`config.mk`:
```
export PLATFORM = asap7
export DESIGN_NAME = multicycle_sequencer
export DESIGN_NICKNAME = d
export VERILOG_FILES = /design/src/rtl/multicycle_sequencer.sv
export SDC_FILE = /design/constraint.sdc
export NUM_CORES = 1
export LEC_CHECK = 0
export BUFFER_PORTS_ARGS = -buffer_cell BUFx4_ASAP7_75t_R
export CAP_MARGIN = 10
export CORE_UTILIZATION = 55
export CORNER = BC
export CTS_BUF_LIST = BUFx4_ASAP7_75t_R BUFx8_ASAP7_75t_R
export DETAILED_ROUTE_END_ITERATION = 8
export PLACE_DENSITY_LB_ADDON = 0.15
export SLEW_MARGIN = 40
export SYNTH_ARGS = -nofsm -noshare
export SYNTH_HDL_FRONTEND = slang
export SYNTH_SLANG_ARGS = --single-unit
```
`constraint.sdc`:
```
# times in ps, capacitances in fF
create_clock -name clk -period 610 [get_ports clk]
set_clock_uncertainty 10 [all_clocks]
set_input_delay 30.5 -clock clk [delete_from_list [all_inputs] [get_ports clk]]
set_output_delay 30.5 -clock clk [all_outputs]
set_load 1 [all_outputs]
```
`src/rtl/multicycle_sequencer.sv`:
```
// rtl/multicycle_sequencer.sv - multi-cycle FETCH/DECODE/EXEC/MEM/WB control sequencer
module multicycle_sequencer #(
    parameter int CNT_W = 16
) (
    input  logic             clk,
    input  logic             rst,
    input  logic             run,
    input  logic [3:0]       op,
    input  logic             mem_ready,
    output logic             mem_req,
    output logic             mem_we,
    output logic             mem_addr_sel,
    output logic             ir_write,
    output logic             pc_inc,
    output logic             pc_branch,
    output logic [3:0]       alu_op,
    output logic             alu_src,
    output logic             sign_ext,
    output logic             reg_write,
    output logic             reg_dst,
    output logic             mem_to_reg,
    output logic             illegal,
    output logic             busy,
    output logic [CNT_W-1:0] retired
);

    localparam logic [3:0] OP_R    = 4'b0000;
    localparam logic [3:0] OP_ADDI = 4'b0001;
    localparam logic [3:0] OP_ORI  = 4'b0011;
    localparam logic [3:0] OP_LW   = 4'b0111;
    localparam logic [3:0] OP_SW   = 4'b1000;
    localparam logic [3:0] OP_BEQ  = 4'b1001;
    localparam logic [3:0] OP_BNE  = 4'b1010;
    localparam logic [3:0] OP_BLT  = 4'b1011;
    localparam logic [3:0] OP_BGT  = 4'b1100;

    typedef enum logic [2:0] {
        IDLE   = 3'd0,
        FETCH  = 3'd1,
        DECODE = 3'd2,
        EXEC   = 3'd3,
        MEM    = 3'd4,
        WB     = 3'd5
    } state_t;

    state_t           state;
    state_t           next_state;
    logic [3:0]       op_q;
    logic [CNT_W-1:0] retired_q;

    logic is_branch;
    logic is_mem;
    logic is_legal;
    logic is_sext;
    logic retire;
    state_t after_last;

    always_comb begin
        is_branch = (op_q == OP_BEQ) || (op_q == OP_BNE) || (op_q == OP_BLT) || (op_q == OP_BGT);
        is_mem    = (op_q == OP_LW) || (op_q == OP_SW);
        is_legal  = is_branch || is_mem || (op_q == OP_R) || (op_q == OP_ADDI) || (op_q == OP_ORI);
        is_sext   = is_branch || is_mem || (op_q == OP_ADDI);
        after_last = run ? FETCH : IDLE;
    end

    // Retire happens in the final state of every legal instruction.
    always_comb begin
        retire = 1'b0;
        case (state)
            EXEC:    retire = is_branch;
            MEM:     retire = mem_ready && (op_q == OP_SW);
            WB:      retire = 1'b1;
            default: retire = 1'b0;
        endcase
    end

    always_ff @(posedge clk) begin
        if (rst) begin
            state     <= IDLE;
            op_q      <= 4'b0000;
            retired_q <= '0;
        end else begin
            state <= next_state;
            if (ir_write) begin
                op_q <= op;
            end
            if (retire) begin
                retired_q <= retired_q + {{(CNT_W-1){1'b0}}, 1'b1};
            end
        end
    end

    always_comb begin
        next_state = state;
        case (state)
            IDLE:    next_state = run ? FETCH : IDLE;
            FETCH:   next_state = mem_ready ? DECODE : FETCH;
            DECODE:  next_state = is_legal ? EXEC : after_last;
            EXEC: begin
                if (is_branch) begin
                    next_state = after_last;
                end else if (is_mem) begin
                    next_state = MEM;
                end else begin
                    next_state = WB;
                end
            end
            MEM: begin
                if (mem_ready) begin
                    next_state = (op_q == OP_SW) ? after_last : WB;
                end
            end
            WB:      next_state = after_last;
            default: next_state = IDLE;
        endcase
    end

    always_comb begin
        mem_req      = 1'b0;
        mem_we       = 1'b0;
        mem_addr_sel = 1'b0;
        ir_write     = 1'b0;
        pc_inc       = 1'b0;
        pc_branch    = 1'b0;
        alu_op       = 4'b0000;
        alu_src      = 1'b0;
        sign_ext     = 1'b0;
        reg_write    = 1'b0;
        reg_dst      = 1'b0;
        mem_to_reg   = 1'b0;
        illegal      = 1'b0;
        busy         = (state != IDLE);
        retired      = retired_q;
        case (state)
            FETCH: begin
                mem_req  = 1'b1;
                ir_write = mem_ready;
                pc_inc   = mem_ready;
            end
            DECODE: begin
                illegal  = !is_legal;
                sign_ext = is_sext;
            end
            EXEC: begin
                alu_op    = op_q;
                alu_src   = !is_branch && (op_q != OP_R);
                pc_branch = is_branch;
                sign_ext  = is_sext;
            end
            MEM: begin
                mem_req      = 1'b1;
                mem_addr_sel = 1'b1;
                mem_we       = (op_q == OP_SW);
                alu_op       = op_q;
                sign_ext     = is_sext;
            end
            WB: begin
                reg_write  = 1'b1;
                reg_dst    = (op_q == OP_R);
                mem_to_reg = (op_q == OP_LW);
                sign_ext   = is_sext;
            end
            default: begin
                busy = 1'b0;
            end
        endcase
    end

endmodule
```
Word-level counts from Yosys, hierarchy flattened. Index checks and enable logic that the tools add are counted.

Bits in registers: 23. Input bits: 8. Output and inout port bits: 33. Word-level logic and storage cells: 62.

Add/subtract/negate cells: 1. Equal/unequal tests: 14. Mux-type cells: 22. Reductions and logical operators: 22.

Operators by type and width (count): == test 4 bit (second input constant) (5); adder 16 x 1 -> 16 bit (second input constant) (1); one-hot mux 3 bit (5 select lines) (1); two-way mux 1 bit (14); logical OR 1 bit (9); two-way mux 3 bit (3); == test 3 x 2 -> 1 bit (second input constant) (2); == test 3 bit (second input constant) (2); OR reduction 2 bit (3); OR reduction 5 bit (1); == test 4 x 1 -> 1 bit (second input constant) (1); == test 4 x 2 -> 1 bit (second input constant) (1); == test 4 x 3 -> 1 bit (second input constant) (1); logical NOT 4 bit (1); two-way mux 2 bit (2); two-way mux 4 bit (1); nonzero test 4 bit (1); OR reduction 4 bit (1); == test 3 x 1 -> 1 bit (second input constant) (1); logical NOT 3 bit (1); one-hot mux 1 bit (3 select lines) (1); nonzero test 3 bit (1); logical AND 1 bit (2); logical NOT 1 bit (2); != test 2 bit (second input constant) (1).

Logic depth before layout (Yosys ltp). Gate-level depths: netlist of run 1.

Word-level depth: 10. Mapped depth: 9. Depth with buffers taken out: 6.

Least setup slack after synthesis of run 1. No wires, ideal clock.

Path type: register to register. Start: register op_q[0]. End: register retired_q[5], in the netlist retired[5]. Library setup time: 15.2 ps. Data arrival time: 195.5 ps. Data required time: 584.8 ps. Slack: 389.3 ps. Stages on the path, launching flop included: 9. Buffers on the path: 2. Clock period less this slack: 220.7 ps. Cell sequence: DFFHQNx1 AND2x4 XNOR2x1 OR4x1 BUFx6f AO21x1 BUFx6f OAI21x1 AND3x2.

Word-level cells in the longest chain between the ends: 5. Elaborated cells between the ends (all ways): 10. Classes of those cells: 5 x eq/ne; 1 x mux; 4 x reduce/logical.

Ends and longest elaborated chain: start: declaration (line 48) `logic [3:0] op_q;`; start signal: assignment (line 85) `op_q <= op;`; == test 4 bit (line 59) `is_branch = (op_q == OP_BEQ) || (op_q == OP_BNE) || (op_q == OP_BLT) || (op_q == OP_BGT);`; logical OR 1 bit (3 in a row) (line 59); one-hot mux 1 bit (3 select lines) * (line 69) `case (state)`; end signal: assignment (line 88) `retired_q <= retired_q + {{(CNT_W-1){1'b0}}, 1'b1};`; end: declaration (line 49) `logic [CNT_W-1:0] retired_q;`.

Mark *: on every way between the ends. The rest lies on a longest branch, timed or not. A chain may end at the register's enable or synchronous reset.

Worst setup path in the final report of run 1.
Start: register op_q[1]. End: output port pc_branch.

Word-level cells in the longest chain between the ends: 5. Elaborated cells between the ends (all ways): 8. Classes of those cells: 4 x eq/ne; 1 x mux; 3 x reduce/logical.

Ends and longest elaborated chain: == test 4 bit (line 59); logical OR 1 bit (2 in a row) (line 59); logical OR 1 bit * (line 59); two-way mux 1 bit * (line 134) `case (state)`; end: declaration (line 15) `output logic pc_branch,`.

Marked as above.

==> metrics.yaml, run 1 <==
cells_and_area:
  diodes: 0
  nets: 221
  stdcell_area_sq_um: 25.76
  seqCellArea_sq_um: 6.707
  drive_gt1_share_pct: 42.92
  fillers: 217
  final_cell_mix: "BUFx4, INVx1, DFFHQNx1"
  multi_input_area_sq_um: 12.03
  layout-area-overhead-vs-synth_pct: 23.14
  layout_commonest_cell: "BUFx4"
placed_design:
  place_area_sq_um: 25.33
  place_ws_ps: 366.1
  dp_hpwl_um: 304.4
  port_buffers: 40
  gp_congestion: 0.5043
floorplanning:
  row_count: 22
  io_pins: 41
  core_area_sq_um: 36.25
  die-area_sq_um: 66.70
  die_y_um: 8.167
  start_util_pct: 57.72
  fp.dieW_um: 8.167
route:
  wl_per_cell_um: 1.488
  vias: 1571
  drtPass1Iterations: 4
  drc: 0
  drt_wl_total_um: 381
  ant_nets: 0
  viasPerCell: 6.137
  drtIter0Drc: 22
power:
  comb_power_share_pct: 18.7
  swShare_pct: 27.48
  power.leakage_nw: 17.78
  power.clock.fraction_pct: 26.8
  p_int_mw: 0.08247
  power_mw: 0.1138
  power_switching_mw: 0.03126
  peakVddDrop_uv: 1602
  power.density_nw_per_um2: 4415
  power_frac_seq_pct: 54.5
timing:
  final-hold-violation-count: 0
  fin_ws_ps: 350.0
  relSlewSlack_pct: 69.60
  rsz0062_at_grt: "false"
  fin_setup_tns_ps: 0
  worst_slew_pin_slew_ps: 97.28
  setup_viol: 0
  slew_violations: 0
  clock.fmax_mhz: 3847
  finalCritPeriodShare_pct: 42.62
  period_needed_ps: 260.0
synthesis:
  synth_warnings: 1
  seq_area_frac_synth_pct: 32.06
  synth.avg_cell_area_sq_um: 0.1189
  synth.cell_area_sq_um: 20.92
  synth_top_area_cell: "DFFHQNx1"
  synth-async-reset-ratio_pct: 0
  synth_nets: 184
  yosys-top-cells-area: "DFFHQNx1, INVx1, OAI21x1, OR3x1, AND2x2"
  syn_inst: 176
  synth_top_area_share_pct: 32.06
  synth_seq_cells: 23
  synth.distinct_cells: 29
  synth_flop_cell: "DFFHQNx1"
setup_path:
  critPathMaxFanout: 9
  arrival_ps: 219
  ff2ff_path_depth: 6
  rrSetupSlack_ps: 366
  path_class: "reg -> out"
  cp-start-kind: "flop"
  required_ps: 570
  cp-end-kind: "primary output"
  crit_chain: "AND2x4 > XNOR2x1 > OR4x1 > INVx1 > BUFx4"
  critPathSlowestCell: "DFFHQNx1"
  cpPeakStageDelay_ps: 59
clock_network:
  tritoncts.num_buffers: 3
  cts_setup_buffers: 0
  post_cts_resized: 0
  clock_latency_ps: 40
  clock_sinks: 23
  cts_tree: "done"
  cts_root_buffer: "BUFx4"
  cts_buffer_depth: 2
  htree_levels: 1
  clkTransAtPathRegs_ps: 19
grt:
  grt_use_total_pct: 7.399
  grt_pass1_vias: 1605
  grt_first_pass_wirelength_um: 657
  grt_max_degree: 21
  overflow: 0
worst_hold_path:
  worstHoldPathCells: 3
  hold_path.class: "in -> reg"
run_status:
  status: "completed"
job:
  maxCapViolations: 0
state kept, by name (all words and copies together) (netlist names):
| name | count |
|---|---|
| op_q | 4 |
| retired | 16 |
| state | 3 |
power groups by stage:
| stage | logic [mW] | clock network (mW) | registers (mW) |
|---|---|---|---|
| 6_report | 0.0212 | 0.0305 | 0.0620 |
| 3_5_place_dp | 0.0210 | 0 | 0.0642 |
| 5_1_grt | 0.0222 | 0.0321 | 0.0621 |
| 4_1_cts | 0.0213 | 0.0308 | 0.0620 |
| 2_1_floorplan | 0.0185 | 0 | 0.0624 |
| 3_3_place_gp | 0.0209 | 0 | 0.0641 |
per-stage QoR:
stage	cells	hold slack, ps	util [%]
floorplan	176	15.23	-
global placement	251	34.01	69.87
detailed placement	251	34.31	69.87
CTS	256	1.589	71.08
global route	256	1.494	71.08
finish	256	1.451	71.08
kinds of logic after synthesis:
kind of cell    count (synthesis)  share of synthesized area, %
compound gates                 38                         19.51
xor+xnor                        9                         7.108
buf+inv                        37                         10.45
flops                          23                         32.06
simple gates                   69                         30.87
cells in the mapped netlist (4+ instances only):
library cell and n:
BUFx6f 4, AND2x2 12, AND3x1 9, XNOR2x2 6, OR3x1 13, OR2x2 6
DFFHQNx1 23, AO21x1 9, NOR2x1 6, INVx1 28, OA211x2 5, AOI21x1 4
OR4x1 5, NAND2x1 8, OA21x2 6, OAI21x1 10, BUFx2 4
final timing paths:
kind,startpoint,to
setup / recovery,op_q[1],pc_branch
hold / removal,rst,retired[8]
setup reg to reg,op_q[1],retired[6]
hold reg to reg,retired[14],retired[14]
final cells by class:
cell class	instances	share of cell area, %
clock inverters	1	0.2264
multi-input cells	116	46.69
clock buffers	3	1.188
inverters	28	4.754
repair buffers	41	16.13
well taps	44	4.980
flip-flops and latches	23	26.03
critical path, delay by kind of cell (launching register included):
family | cells | cell delay [ps]
AND/OR/NAND/NOR | 2 | 71
flip-flops | 1 | 59
buffers and inverters | 2 | 31
XOR/XNOR | 1 | 17
per-layer routing:
layer	vias to the layer above	track usage, %	part of all wire (%)	wire length [um]
M1	648	-	-	-
M2	813	15.07	36	138
M3	87	15.59	50	192
M4	23	3.034	9.4	36
M5	0	2.339	3.4	13
M6	0	0	0	0
M7	-	0	0	0
timing repair:
action / 4_1_cts / 5_1_grt
hold endpoints to repair: 2 / 0
hold buffers: 1 / 0
setup endpoints to repair: 0 / 0
Note: power is estimated with default switching activity, not from simulation.
==> run 2: changes to the inputs <==
==> constraint.sdc (replaced) <==
# times in ps, capacitances in fF
create_clock -name clk -period 270 [get_ports clk]
set_clock_uncertainty 10 [all_clocks]
set_input_delay 13.5 -clock clk [delete_from_list [all_inputs] [get_ports clk]]
set_output_delay 13.5 -clock clk [all_outputs]
set_load 1 [all_outputs]
==> run 2 against run 1 <==
Effect of this change:
- non-clock buffer count is 12 higher
- via count increased by 3.2%
- power up 130%
- setup slack got worse by 320 ps
- sequential power increased by 120%
- first-iteration DRC count rose by 64%
- cell area is 3.6% higher
- clock-buffer cell count unchanged
- global-route usage rose by 0.25 points
- die area is the same
==> metrics.yaml, run 2 (same netlist as run 1, synthesis figures left out) <==
run_status:
  status: "completed"
cells_and_area:
  final_util_pct: 73.61  # +2.5 points
  largest_reg_flops: 16  # unchanged
  layout.cells.non_filler: 268  # +4.7%
  final_cell_mix: "BUFx4, INVx1, DFFHQNx1"
  layout_commonest_cell: "BUFx4"
  diodes: 0  # unchanged
  nets: 233  # +5.4%
  stdcell_area_sq_um: 26.68  # +3.6%
  drive_gt1_share_pct: 45.98  # +3.1 points
  layout-area-overhead-vs-synth_pct: 27.53
setup_path:
  rrSetupSlack_ps: 35  # -330 ps
  crit_chain: "INVx1 > OR3x1 > INVx1 > BUFx4"
  cpPeakStageDelay_ps: 59  # about the same
  ff2ff_path_depth: 6  # unchanged
  cp-start-kind: "flop"
  cpMostUsedCell: "INVx1"
  required_ps: 247  # -323 ps
  critPathSlowestCell: "DFFHQNx1"
  critPathMaxFanout: 9  # unchanged
  arrival_ps: 220  # about the same
  path_class: "reg -> out"
  cp-end-kind: "primary output"
route:
  drtPass1Iterations: 2  # -2
  wl_per_cell_um: 1.444  # -3.0%
  drtIter0Drc: 36  # +64%
  viasPerCell: 6.049  # -1.4%
  ant_nets: 0  # unchanged
  drt_wl_total_um: 387  # +1.6%
  vias: 1621  # +3.2%
  drc: 0  # unchanged
placed_design:
  place_inst: 254  # +1.2%
  port_buffers: 40  # unchanged
  dp_hpwl_um: 312.5  # +2.7%
  gp_congestion: 0.5079  # +0.71%
  place_area_sq_um: 25.59  # +1.0%
  place_ws_ps: 36.75  # -329.3 ps
power:
  power.leakage_nw: 18.56  # +4.4%
  power.density_nw_per_um2: 9829  # +120%
  power_mw: 0.2622  # +130%
  peakVddDrop_uv: 3169  # +98%
clock_network:
  hold_buffers: 10  # +9
  cts_setup_buffers: 0  # unchanged
  clkTransAtPathRegs_ps: 21  # +2 ps
  cts_tree: "done"
  clock_sinks: 23  # unchanged
  htree_levels: 1  # unchanged
  tritoncts.num_buffers: 3  # unchanged
  post_cts_resized: 0  # unchanged
  clock_latency_ps: 41  # about the same
  cts_buffer_depth: 2  # unchanged
  cts_root_buffer: "BUFx4"
timing:
  fin_setup_tns_ps: 0  # unchanged
  finalCritPeriodShare_pct: 90.14
  relSlewSlack_pct: 69.21  # -0.39 points
  period_needed_ps: 243.4
  slew_violations: 0  # unchanged
  final-hold-violation-count: 0  # unchanged
  timing.hold.ws_ps: 2.891  # +1.440 ps
  clock.fmax_mhz: 4109
  fin_ws_ps: 26.62  # -323.4 ps
  rsz0062_at_grt: "false"
  worst_slew_pin_slew_ps: 98.52  # +1.248 ps
  setup_viol: 0  # unchanged
grt:
  grt_max_degree: 21  # unchanged
  grt_pass1_vias: 1583  # -1.4%
  overflow: 0  # unchanged
  grt_use_total_pct: 7.653  # +0.25 points
  grt_first_pass_wirelength_um: 670  # +2.0%
worst_hold_path:
  worstHoldPathCells: 3  # unchanged
  hold_path.class: "in -> reg"
floorplanning:
  die_y_um: 8.167  # unchanged
  io_pins: 41  # unchanged
  fp.dieW_um: 8.167  # unchanged
  row_count: 22  # unchanged
  start_util_pct: 57.72  # unchanged
  core_area_sq_um: 36.25  # unchanged
  die-area_sq_um: 66.70  # unchanged
job:
  maxCapViolations: 0  # unchanged
## run 2: cell types whose count changed in the layout (fill, tap and decap cells not counted), sizes merged
cell and delta:
BUF +12
## run 2: path summary, 6_finish.rpt
path                from          end
max reg2reg      op_q[2]   retired[5]
min                op[0]      op_q[0]
max             state[1]     ir_write
min reg2reg  retired[14]  retired[14]
## run 2: metal layers
layer	share of wire [%]	routed length, um	track usage, %	vias up
M7	0	0	0	-
M6	0	0	0	0
M1	-	-	-	672
M2	37	142	15.50	834
M5	5.4	21	3.119	0
M4	8.5	33	2.848	22
M3	49	191	15.88	93
## run 2: area by class of cell
| cell class | instances | area, sq um |
|---|---|---|
| clock buffer | 3 | 0.3062 |
| fill | 203 | 9.564 |
| clock inverter | 1 | 0.05832 |
| tap | 44 | 1.283 |
| timing repair buffer | 53 | 5.074 |
| multi-input combinational | 116 | 12.03 |
| inverter | 28 | 1.225 |
| sequential | 23 | 6.707 |
## run 2: power breakdown
group	total, mW	switching, mW	internal (mW)
sequential	0.137	0.00493	0.132
clock	0.0694	0.0413	0.0281
combinational	0.0556	0.0260	0.0295
total	0.262	0.0722	0.190
## run 2: critical path: cells and delay by family (launching register included)
family / cells / cell delay, ps
simple gates: 1 / 42
buf+inv: 3 / 77
flops: 1 / 59
